### src/rtl/uart_rx_cfg.sv
// Oversampled UART receiver with configurable data, parity and stop bits.
// Define UART_RX_MAJORITY_EN to take a 2-of-3 majority of the last three ticks of each bit.
module uart_rx_cfg #(
  parameter int DATA_BITS  = 8,
  parameter int OVERSAMPLE = 16,
  parameter int PARITY     = 0,
  parameter int STOP_BITS  = 1
) (
  input  logic                 clk,
  input  logic                 reset_n,
  input  logic                 clk_enb,
  input  logic                 rx,
  input  logic                 ready_clr,
  output logic [DATA_BITS-1:0] data_out,
  output logic                 ready,
  output logic                 parity_err,
  output logic                 frame_err,
  output logic                 overrun
);

  localparam int CW = $clog2(OVERSAMPLE);
  localparam int BW = (DATA_BITS > 1) ? $clog2(DATA_BITS) : 1;
  localparam logic [CW-1:0] CNT_HALF = CW'(OVERSAMPLE / 2 - 1);
  localparam logic [CW-1:0] CNT_LAST = CW'(OVERSAMPLE - 1);
  localparam logic [BW-1:0] BIT_LAST = BW'(DATA_BITS - 1);
  localparam logic          STOP_LAST = 1'(STOP_BITS - 1);
  localparam logic          ODD_MODE  = 1'(PARITY == 2);

  typedef enum logic [2:0] {
    ST_IDLE,
    ST_START,
    ST_DATA,
    ST_PARITY,
    ST_STOP
  } state_t;

  state_t                 state_q;
  logic [CW-1:0]          cnt_q;
  logic [BW-1:0]          bit_q;
  logic                   stop_q;
  logic [DATA_BITS-1:0]   shift_q;
  logic                   perr_q;
  logic                   ferr_q;
  logic                   rx_meta_q;
  logic                   rx_sync_q;
  logic [DATA_BITS-1:0]   data_out_q;
  logic                   ready_q;
  logic                   parity_err_q;
  logic                   frame_err_q;
  logic                   overrun_q;
  logic                   bit_d;
  logic                   par_bad_d;

  always_ff @(posedge clk) begin
    if (!reset_n) begin
      rx_meta_q <= 1'b1;
      rx_sync_q <= 1'b1;
    end else begin
      rx_meta_q <= rx;
      rx_sync_q <= rx_meta_q;
    end
  end

`ifdef UART_RX_MAJORITY_EN
  logic maj_a_q;
  logic maj_b_q;
  logic in_bit;

  assign in_bit = (state_q == ST_DATA) || (state_q == ST_PARITY) || (state_q == ST_STOP);

  always_ff @(posedge clk) begin
    if (!reset_n) begin
      maj_a_q <= 1'b1;
      maj_b_q <= 1'b1;
    end else if (clk_enb && in_bit) begin
      if (cnt_q == CW'(OVERSAMPLE - 3)) maj_a_q <= rx_sync_q;
      if (cnt_q == CW'(OVERSAMPLE - 2)) maj_b_q <= rx_sync_q;
    end
  end

  assign bit_d = (maj_a_q & maj_b_q) | (maj_a_q & rx_sync_q) | (maj_b_q & rx_sync_q);
`else
  assign bit_d = rx_sync_q;
`endif

  // Even mode wants data^parity == 0, odd mode wants it == 1.
  assign par_bad_d = (^shift_q) ^ bit_d ^ ODD_MODE;

  always_ff @(posedge clk) begin
    if (!reset_n) begin
      state_q      <= ST_IDLE;
      cnt_q        <= '0;
      bit_q        <= '0;
      stop_q       <= 1'b0;
      shift_q      <= '0;
      perr_q       <= 1'b0;
      ferr_q       <= 1'b0;
      data_out_q   <= '0;
      ready_q      <= 1'b0;
      parity_err_q <= 1'b0;
      frame_err_q  <= 1'b0;
      overrun_q    <= 1'b0;
    end else begin
      if (ready_clr) begin
        ready_q      <= 1'b0;
        parity_err_q <= 1'b0;
        frame_err_q  <= 1'b0;
        overrun_q    <= 1'b0;
      end
      if (clk_enb) begin
        case (state_q)
          ST_IDLE: begin
            cnt_q <= '0;
            bit_q <= '0;
            if (!rx_sync_q) state_q <= ST_START;
          end
          ST_START: begin
            if (cnt_q == CNT_HALF) begin
              cnt_q   <= '0;
              bit_q   <= '0;
              stop_q  <= 1'b0;
              perr_q  <= 1'b0;
              ferr_q  <= 1'b0;
              state_q <= rx_sync_q ? ST_IDLE : ST_DATA;
            end else begin
              cnt_q <= cnt_q + CW'(1);
            end
          end
          ST_DATA: begin
            if (cnt_q == CNT_LAST) begin
              cnt_q   <= '0;
              shift_q <= {bit_d, shift_q[DATA_BITS-1:1]};
              if (bit_q == BIT_LAST) begin
                state_q <= (PARITY != 0) ? ST_PARITY : ST_STOP;
              end else begin
                bit_q <= bit_q + BW'(1);
              end
            end else begin
              cnt_q <= cnt_q + CW'(1);
            end
          end
          ST_PARITY: begin
            if (cnt_q == CNT_LAST) begin
              cnt_q   <= '0;
              perr_q  <= par_bad_d;
              state_q <= ST_STOP;
            end else begin
              cnt_q <= cnt_q + CW'(1);
            end
          end
          ST_STOP: begin
            if (cnt_q == CNT_LAST) begin
              cnt_q <= '0;
              if (stop_q == STOP_LAST) begin
                // Deliver on the last stop sample; this overrides a same-edge ready_clr.
                stop_q       <= 1'b0;
                state_q      <= ST_IDLE;
                data_out_q   <= shift_q;
                ready_q      <= 1'b1;
                parity_err_q <= perr_q;
                frame_err_q  <= ferr_q | ~bit_d;
                overrun_q    <= ready_q & ~ready_clr;
              end else begin
                stop_q <= 1'b1;
                ferr_q <= ferr_q | ~bit_d;
              end
            end else begin
              cnt_q <= cnt_q + CW'(1);
            end
          end
          default: state_q <= ST_IDLE;
        endcase
      end
    end
  end

  assign data_out   = data_out_q;
  assign ready      = ready_q;
  assign parity_err = parity_err_q;
  assign frame_err  = frame_err_q;
  assign overrun    = overrun_q;

endmodule

### config.mk
export PLATFORM = asap7
export DESIGN_NAME = uart_rx_cfg
export DESIGN_NICKNAME = d
export VERILOG_FILES = /design/src/rtl/uart_rx_cfg.sv
export SDC_FILE = /design/constraint.sdc
export NUM_CORES = 1
export LEC_CHECK = 0
export BUFFER_PORTS_ARGS = -buffer_cell BUFx2_ASAP7_75t_R
export CORE_UTILIZATION = 45
export CORNER = TC
export CTS_CLUSTER_SIZE = 25
export DETAILED_ROUTE_END_ITERATION = 6
export PLACE_DENSITY = 0.61
export REMOVE_ABC_BUFFERS = 1
export SYNTH_ARGS = -nofsm -noshare
export SYNTH_HDL_FRONTEND = slang
export SYNTH_SLANG_ARGS = --single-unit
### constraint.sdc
# times in ps, capacitances in fF
create_clock -name clk -period 359 [get_ports clk]
set_clock_uncertainty 20 [all_clocks]
set_input_delay 107.7 -clock clk [delete_from_list [all_inputs] [get_ports clk]]
set_output_delay 107.7 -clock clk [all_outputs]
set_load 1 [all_outputs]
Word-level counts from Yosys, hierarchy flattened:

Cells that the tools add are included.

* bits in registers: 35
* input port bits: 5
* output and inout port bits: 12
* logic and storage cells: 98

* $add $sub $neg: 2
* eq/ne operators: 16
* mux-type cells: 45
* bitwise gates (word level): 6
* reductions and logical operators: 15

Operators with widths (number)
* 2-to-1 mux 3 bit: 10
* 2-to-1 mux 1 bit: 26
* != test 2 bit (second input constant): 9
* case mux 3 bit (5 select lines): 1
* case mux 4 bit (3 select lines): 1
* AND reduction 4 bit: 3
* AND reduction 5 bit: 2
* case mux 3 bit (3 select lines): 1
* 2-to-1 mux 4 bit: 2
* AND reduction 8 bit: 1
* XOR reduction 8 bit: 1
* == test 3 x 2 -> 1 bit (second input constant): 2
* == test 3 bit (second input constant): 2
* case mux 1 bit (2 select lines): 3
* nonzero test 3 bit: 2
* adder 4 x 1 -> 4 bit (second input constant): 1
* == test 4 x 3 -> 1 bit (second input constant): 1
* == test 4 bit (second input constant): 1
* nonzero test 2 bit: 2
* adder 3 x 1 -> 3 bit (second input constant): 1
* == test 3 x 1 -> 1 bit (second input constant): 1
* zero test 3 bit: 1
* NOT 1 bit: 3
* AND reduction 3 bit: 1
* other kinds (6): 6

Depth between registers and ports, before layout:

Gate-level depths: netlist of the first run.

* depth after elaboration: 6
* depth in mapped cells: 7
* depth with buffers taken out: 5

Least setup slack after synthesis of the first run:

Ideal clock, no wire load.

* path type: input to register
* from: in clk_enb
* to: reg shift_q[5]
* library setup time: 20.1 ps
* arrival: 263.0 ps
* slack: 55.9 ps
* cell stages on the path: 6
* buffers on the path: 2
* cells stage by stage: INVx1 OR5x1 BUFx3 BUFx3 NAND2x1 OA211x2

* word-level cells in the longest chain between the ends: 1

Ends and longest elaborated chain
* start, declared: RTL line 11 `input logic clk_enb,`
* AND reduction 3 bit (no line)
* end signal, assigned: RTL line 132 `shift_q <= {bit_d, shift_q[DATA_BITS-1:1]};`
* end, declared: RTL line 41 `logic [DATA_BITS-1:0] shift_q;`

Every way passes these cells.
A chain may end at the register's enable or synchronous reset.

Worst setup path in the final report of the first run:

* from: reg cnt_q[3]
* to: reg bit_q[0]

* word-level cells in the longest chain between the ends: 3
* elaborated cells on any way between the ends: 5

Ends and longest elaborated chain
* start, declared: RTL line 38 `logic [CW-1:0] cnt_q;`
* start signal, assigned: RTL line 126 `cnt_q <= cnt_q + CW'(1);`
* start signal, assigned: RTL line 139 `cnt_q <= cnt_q + CW'(1);`
* start signal, assigned: RTL line 148 `cnt_q <= cnt_q + CW'(1);`
* == test 4 bit / == test 4 x 3 -> 1 bit (equally long branches): RTL line 130, 118
* != test 2 bit (no line)
* AND reduction 5 bit (no line) (*)
* end signal, assigned: RTL line 136 `bit_q <= bit_q + BW'(1);`
* end, declared: RTL line 39 `logic [BW-1:0] bit_q;`

Mark *: on every way between the ends. The rest lies on a longest branch, timed or not.

==> results.yml, run 1 <==
run_status:
  status: "finished, final reports clean"
synthesis:
  netlist_area_um2: 25.0
  synth_commonest_cells: "INVx1, DFFHQNx1, NAND2x1"
  synth_ff_type: "DFFHQNx1"
  synth_cell_type_count: 28
  synth_most_common_cell: "INVx1"
  async_flop_share_pct: 0
  syn_inst: 200
  yosysTopAreaCellShare_pct: 39.6
  syn-mean-instance-area_um2: 0.125
  synth.largest_area_cell: "DFFHQNx1"
  synth_area_leaders: "DFFHQNx1, OA211x2, NAND2x1"
  yosysSeqAreaShare_pct: 39.6
  ys.warnings.count: 1
  ys_seq_elements: 34
clocking:
  clkSinkCount: 34
  post_cts_resized: 0
  root_buffer: "BUFx2"
  clkSlewWorstSetupHoldPaths_ps: 31
  numCtsBuffers: 5
  hold_buffers: 0
  cts_tree: "done"
  clock_latency_ps: 51
  clockBufferDepth: 2
  cts_setup_buffers: 0
  htreeDepth: 2
setup_path:
  crit_fanout: 8
  critPathArrivalTime_ps: 333
  cp-end-kind: "register"
  worstPathRequired_ps: 387
  r2r_cells: 5
  critPathKind: "register to register"
  start_kind: "register"
pwr:
  p_seq_share_pct: 57.8
  ir_drop_mv: 1.53
  p_sw_uw: 45.0
  p_clk_share_pct: 35.9
  leakage_nw: 26.4
  total_power_uw: 196
  comb_power_share_pct: 6.2
  p_sw_share_pct: 23.0
  cellPowerDensity_mw_per_mm2: 7030
  p_int_uw: 151
detailed_routing:
  wl_m4_um: 26
  viasPerCell: 6.34
  wire_per_inst_um: 1.44
  wl_m3_um: 185
  m2_length_um: 163
  vias: 1705
  dr.pass1.iters: 3
  drc: 0
  ant_nets: 0
  drt_wl_total_um: 388
  first_iter_violations: 59
job:
  maxCapViolCount: 0
global_routing:
  grt_pass1_wl_um: 654
  grt_overflow: 0
  grt_start_max_net_pins: 24
  globalRouteTotalUtil_pct: 5.69
  grt_pass1_vias: 1557
placement:
  io_buffer_count: 16
  gp_congestion: 0.507
  post-place-ws_ps: 32.9
  dp_hpwl_um: 277
cells_and_area:
  seq_area_um2: 9.91
  antenna_cells: 0
  area_growth_pct: 11.2
  post-route-util_pct: 51.6
  fill_cells: 278
  multi_input_area_um2: 12.4
  drive_above_1_share_pct: 33.5
  nNetsFinal: 219
floorplan:
  ios: 17
  die_width_um: 9.46
  core-area_um2: 53.9
  start_util_pct: 46.4
  rows: 27
  die_h_um: 9.46
  die-area_um2: 89.5
timing:
  drv_slew: 0
  timing.fmax_mhz: 3280
  rsz0062_at_grt: "false"
  fin_ws_ps: 54.6
  finalHoldViolations: 0
  fin_crit_sh_pct: 84.8
  fin_crit_ps: 304
  finalSetupTns_ps: 0
  maxSlewHeadroom_pct: 75.1
  setup-violations-final: 0
  whs_ps: 23.8
  tightest_slew_ps: 79.8
hold_path:
  hp-class: "register to register"
  whs_path_depth: 1
worst max-delay path, cell delays in order, from the launching register on:
cell	delay, ps
DFFHQNx1	77
OR4x1	57
AND4x1	25
OA33x2	53
OR3x1	33
OA211x2	35
kinds of logic (layout without fill, tap and decap cells):
family / after synthesis / count (layout) / share of synthesized area (%)
XOR/XNOR: 10 / 10 / 6.40
AO/OA/AOI/OAI: 43 / 43 / 19.9
flip-flops: 34 / 34 / 39.6
buffers and inverters: 50 / 65 / 11.1
adder cells (fa/ha/maj): 1 / 1 / 0.524
AND/OR/NAND/NOR: 62 / 62 / 22.5
area by class of cell:
| class | count | area share [%] |
|---|---|---|
| multi-input cells | 116 | 44.4 |
| flip-flops and latches | 34 | 35.6 |
| repair buffers | 21 | 5.97 |
| inverters | 36 | 5.65 |
| well taps | 54 | 5.65 |
| clock buffers | 8 | 2.72 |
registers in the layout, indices dropped and copies added (netlist names):
register	cells
bit_q	3
shift_q	8
cnt_q	4
rx_meta_q	1
perr_q	1
parity_err	1
data_out	8
frame_err	1
bit_d	1
state_q	3
ferr_q	1
overrun	1
ready	1
stage by stage:
step | cell area (um2) | cells
2_1_floorplan | 23.9 | 186
5_1_grt | 27.8 | 269
4_1_cts | 27.8 | 269
6_report | 27.8 | 269
3_3_place_gp | 27.1 | 261
3_5_place_dp | 27.1 | 261
cells in the final DEF, fill, tap and decap left out, drive strengths merged, types with 3 or more instances in the layout:
master	count
OA211	22
XNOR2	8
OA21	4
OR3	5
AND5	3
OR4	4
BUF	29
AND3	11
OAI21	3
AO21	7
DFFHQN	34
NAND2	23
NOR2	10
INV	36
power groups by stage:
| stage | clock [mW] | combinational (mW) | sequential, mW |
|---|---|---|---|
| after detailed placement | 0 | 0.0121 | 0.118 |
| final | 0.0703 | 0.0122 | 0.113 |
| after floorplan | 0 | 0.00809 | 0.118 |
| after global routing | 0.0746 | 0.0127 | 0.113 |
| after CTS | 0.0715 | 0.0121 | 0.113 |
| after global placement | 0 | 0.0120 | 0.118 |
worst paths after layout:
kind	start	endpoint	slack, ps
max reg2reg	cnt_q[3]	bit_q[0]	55
max	cnt_q[3]	bit_q[0]	55
min	rx_meta_q	bit_d	24
min reg2reg	rx_meta_q	bit_d	24
layer usage:
metal  track usage, %  part of all wire (%)
M7                  0                     0
M6                  0                     0
M5               2.22                   3.4
M4               2.13                   6.7
M3               10.9                    48
M2               12.4                    42
(Power assumes the default switching activity.)
==> run 2, diff against run 1 <==
- clock period: 359 -> 320 ps (I/O delays scaled with it)
==> run 2 against run 1 <==
- worst hold slack improved by 3.7 ps
- sequential power increased by 12%
- sequential cell count unchanged
- critical path type unchanged
- via count decreased by 2.4%
- largest power group unchanged
- die area unchanged
- clock-buffer cell count unchanged
- combinational power increased by 23%
- setup slack got worse by 28 ps
- core utilization increased by 0.76 points
- register-to-register slack got worse by 28 ps
- total power increased by 13%
- first-iteration DRC count decreased by 10%
==> results.yml, run 2 (synthesis gave the netlist of run 1 again) <==
pwr:
  cellPowerDensity_mw_per_mm2: 7800
  total_power_uw: 220
  leakage_nw: 27.3
  ir_drop_mv: 2.21
detailed_routing:
  drt_wl_total_um: 392
  wire_per_inst_um: 1.44
  drc: 0
  m2_length_um: 162
  ant_nets: 0
  wl_m4_um: 32
  dr.pass1.iters: 3
  first_iter_violations: 53
  wl_m3_um: 185
  vias: 1664
  viasPerCell: 6.10
timing:
  fin_crit_sh_pct: 91.7
  rsz0062_at_grt: "false"
  maxSlewHeadroom_pct: 76.5
  tightest_slew_ps: 75.2
  fin_ws_ps: 26.6
  fin_crit_ps: 293
  timing.fmax_mhz: 3410
  setup-violations-final: 0
  drv_slew: 0
  finalHoldViolations: 0
global_routing:
  grt.m2_usage_pct: 13.7
  grt_overflow: 0
  grt_use_m4_pct: 2.17
  m3_usage_pct: 11.2
  globalRouteTotalUtil_pct: 5.98
  busiest_layer: "M2"
  grt_start_max_net_pins: 24
  grt_pass1_vias: 1542
  grt_pass1_wl_um: 691
setup_path:
  cp_num_buf_inv: 0
  cp_cell_sequence: "NAND2x1, NOR2x1, OA33x2, OR4x1, AOI21x1"
  crit_slowest_cell: "DFFHQNx1"
  reg2reg_slack_ps: 27
  start_kind: "register"
  crit_family: "simple AND/OR/NAND/NOR gates"
  critPathArrivalTime_ps: 314
  critPathKind: "register to register"
  crit_fanout: 8
  cp-end-kind: "register"
  worstPathRequired_ps: 340
  slowest_delay_ps: 81
placement:
  dp_hpwl_um: 284
  io_buffer_count: 16
  post-place-ws_ps: 13.6
  dp_cells: 265
  gp_congestion: 0.514
floorplan:
  start_util_pct: 46.4
  die_width_um: 9.46
  ios: 17
  die-area_um2: 89.5
  die_h_um: 9.46
  rows: 27
  core-area_um2: 53.9
cells_and_area:
  post-route-util_pct: 52.4
  drive_above_1_share_pct: 34.7
  final_common_cell: "INVx1"
  most-common-layout-cells: "INVx1, DFFHQNx1, NAND2x1"
  fill_cells: 289
  area_growth_pct: 12.8
  nNetsFinal: 223
  final_cells: 273
  antenna_cells: 0
clocking:
  cts_setup_buffers: 0
  numCtsBuffers: 5
  clkSinkCount: 34
  hold_buffers: 0
  clkSlewWorstSetupHoldPaths_ps: 31
  clock_latency_ps: 50
  cts_tree: "done"
  clockBufferDepth: 2
  root_buffer: "BUFx2"
  htreeDepth: 2
  post_cts_resized: 0
job:
  maxCapViolCount: 0
run_status:
  status: "finished, final reports clean"
hold_path:
  hp-class: "register to register"
==> run 2: cell types whose count changed in the layout (fill, tap and decap cells not counted) <==
cell / delta
BUFx3: +3
BUFx6f: +1
==> run 2: path summary, 6_finish.rpt <==
path,start,endpoint,depth (start not counted)
max,state_q[1],bit_q[2],5
min,rx_meta_q,bit_d,1
max reg2reg,state_q[1],bit_q[2],5
min reg2reg,rx_meta_q,bit_d,1
==> run 2: layout make-up <==
class | instances | area, um2 | share of cell area [%]
Multi-Input combinational cell | 116 | 12.4 | 43.8
Sequential cell | 34 | 9.91 | 35.1
Timing Repair Buffer | 25 | 2.07 | 7.33
Inverter | 36 | 1.57 | 5.57
Tap cell | 54 | 1.57 | 5.57
Clock buffer | 8 | 0.758 | 2.68
==> run 2: layer usage <==
| layer | vias up | share of wire (%) |
|---|---|---|
| M1 | 705 | - |
| M2 | 865 | 41 |
| M3 | 80 | 47 |
| M4 | 14 | 8.2 |
| M5 | 0 | 3.1 |
| M6 | 0 | 0 |
| M7 | - | 0 |
==> run 2: per-stage QoR <==
stage,hold WS (ps),area (um2),TNS [ps]
finish,27.6,28.3,0
global route,30.8,28.3,0
CTS,28.4,28.3,0
detailed placement,28.0,27.5,0
global placement,27.1,27.5,0
floorplan,25.1,23.9,-6.64
==> run 2: power by group <==
| group | internal (mW) | switching [mW] | total [mW] |
|---|---|---|---|
| logic | 0.00630 | 0.00863 | 0.0150 |
| registers | 0.126 | 0.000712 | 0.126 |
| clock network | 0.0377 | 0.0413 | 0.0790 |
==> run 3, diff against run 2 <==
- CORE_MARGIN: default -> 2.5
- PLACE_DENSITY: 0.61 -> 0.63
- clock period: 320 -> 252 ps (I/O delays scaled with it)
==> run 3 against run 2 <==
- the run now ends with negative setup slack unresolved
- setup slack worse by 54 ps
- worst hold slack worse by 5.8 ps
- register-to-register slack worse by 54 ps
- wire length up 14%
- fmax rose by 5.1%
- cell count up 10%
- core utilization is 7.9 points higher
- clock-buffer cell count fell by 1
- via count up 9.7%
- first-iteration DRC count decreased by 19%
- final area increased by 11%
- sequential cell count stayed put
==> results.yml, run 3 (synthesis gave the netlist of run 1 again) <==
global_routing:
  grt_overflow: 0
  globalRouteTotalUtil_pct: 3.61
  grt_pass1_wl_um: 738
  grt_start_max_net_pins: 26
  grt_pass1_vias: 1725
clocking:
  htreeDepth: 2
  clkSinkCount: 34
  clkSlewWorstSetupHoldPaths_ps: 34
  hold_buffers: 0
  clock_latency_ps: 52
  clockBufferDepth: 2
  root_buffer: "BUFx2"
  numCtsBuffers: 5
  cts_tree: "done"
setup_path:
  cp-end-kind: "register"
  r2r-start: "cnt_q[2]"
  crit_fanout: 8
  reg2reg_slack_ps: -27
  critPathKind: "register to register"
  worstPathRequired_ps: 281
  start_kind: "register"
  critPathArrivalTime_ps: 308
  startpoint: "cnt_q[2]"
placement:
  gp_congestion: 0.535
  dp_hpwl_um: 333
  io_buffer_count: 16
cells_and_area:
  drive_above_1_share_pct: 45.0
  most-common-layout-cells: "INVx1, BUFx3, DFFHQNx1"
  final_common_cell: "INVx1"
  area_growth_pct: 25.0
  fill_cells: 281
  nNetsFinal: 253
  antenna_cells: 0
detailed_routing:
  drt_wl_total_um: 446
  wire_per_inst_um: 1.48
  wl_m3_um: 227
  vias: 1825
  viasPerCell: 6.06
  ant_nets: 0
  drc: 0
  dr.pass1.iters: 4
  m2_length_um: 168
  wl_m4_um: 37
  first_iter_violations: 43
floorplan:
  die_h_um: 12.5
  die_width_um: 12.5
  die-area_um2: 155
  ios: 17
  start_util_pct: 48.2
  core-area_um2: 51.9
  rows: 26
run_status:
  status: "finished with violations"
  violations: "negative setup slack"
pwr:
  cellPowerDensity_mw_per_mm2: 9340
  total_power_uw: 293
  leakage_nw: 34.4
  ir_drop_mv: 1.97
hold_path:
  min-delay-start: "rx_meta_q"
  hp-class: "register to register"
timing:
  tightest_slew_ps: 56.9
  whs_ps: 21.7
  fin_ws_ps: -27.1
  rsz0062_at_grt: "true"
  timing.fmax_mhz: 3580
  maxSlewHeadroom_pct: 82.2
  setup-violations-final: 28
  drv_slew: 0
  fin_crit_ps: 279
  fin_crit_sh_pct: 111
  finalHoldViolations: 0
job:
  maxCapViolCount: 0
[run 3: stage by stage]
step                area [um2]  utilization (%)  setup TNS [ps]  cells  setup WS, ps
CTS                       30.5             58.8            -450    294         -27.1
global placement          29.4             56.7            -548    285         -29.6
global route              31.3             60.3            -654    301         -33.6
detailed placement        29.4             56.7            -558    285         -31.9
finish                    31.3             60.3            -460    301         -27.1
floorplan                 23.9                -           -1568    186         -74.6
[run 3: area by class of cell]
type | instances | area [um2] | area share (%)
inverters | 36 | 1.59 | 5.08
multi-input cells | 116 | 12.5 | 40.1
clock inverters | 1 | 0.0729 | 0.233
flip-flops and latches | 34 | 9.94 | 31.8
well taps | 52 | 1.52 | 4.84
clock buffers | 7 | 0.773 | 2.47
repair buffers | 55 | 4.87 | 15.6
[run 3: path summary, 6_finish.rpt]
path / to / depth (start not counted)
worst max-delay path: bit_q[0] / 5
worst min-delay path: bit_d / 1
worst max register to register: bit_q[0] / 5
worst min register to register: bit_d / 1
[run 3: power by group]
group / internal, mW / switching [mW]
clock network: 0.0549 / 0.0547
registers: 0.160 / 0.00140
logic: 0.0106 / 0.0113
[run 3: critical path: stages, from the launching register on]
cell and delay, ps:
DFFHQNx1 59, OR4x1 54, AND4x1 24, OA33x2 51, OR3x1 33, OA211x2 35
[run 3: per-layer routing]
| layer | global-route usage, % | part of all wire [%] |
|---|---|---|
| M2 | 7.58 | 38 |
| M4 | 1.59 | 8.3 |
| M3 | 7.36 | 51 |
| M6 | 0 | 0 |
| M7 | 0 | 0 |
| M5 | 0.931 | 2.7 |
[run 3: timing repair]
action / 4_1_cts / 5_1_grt
setup buffers: 1 / 6
gates resized for setup: 6 / 4
setup endpoints to repair: 29 / 31
pin swaps: 14 / 8
cloned: 0 / 1
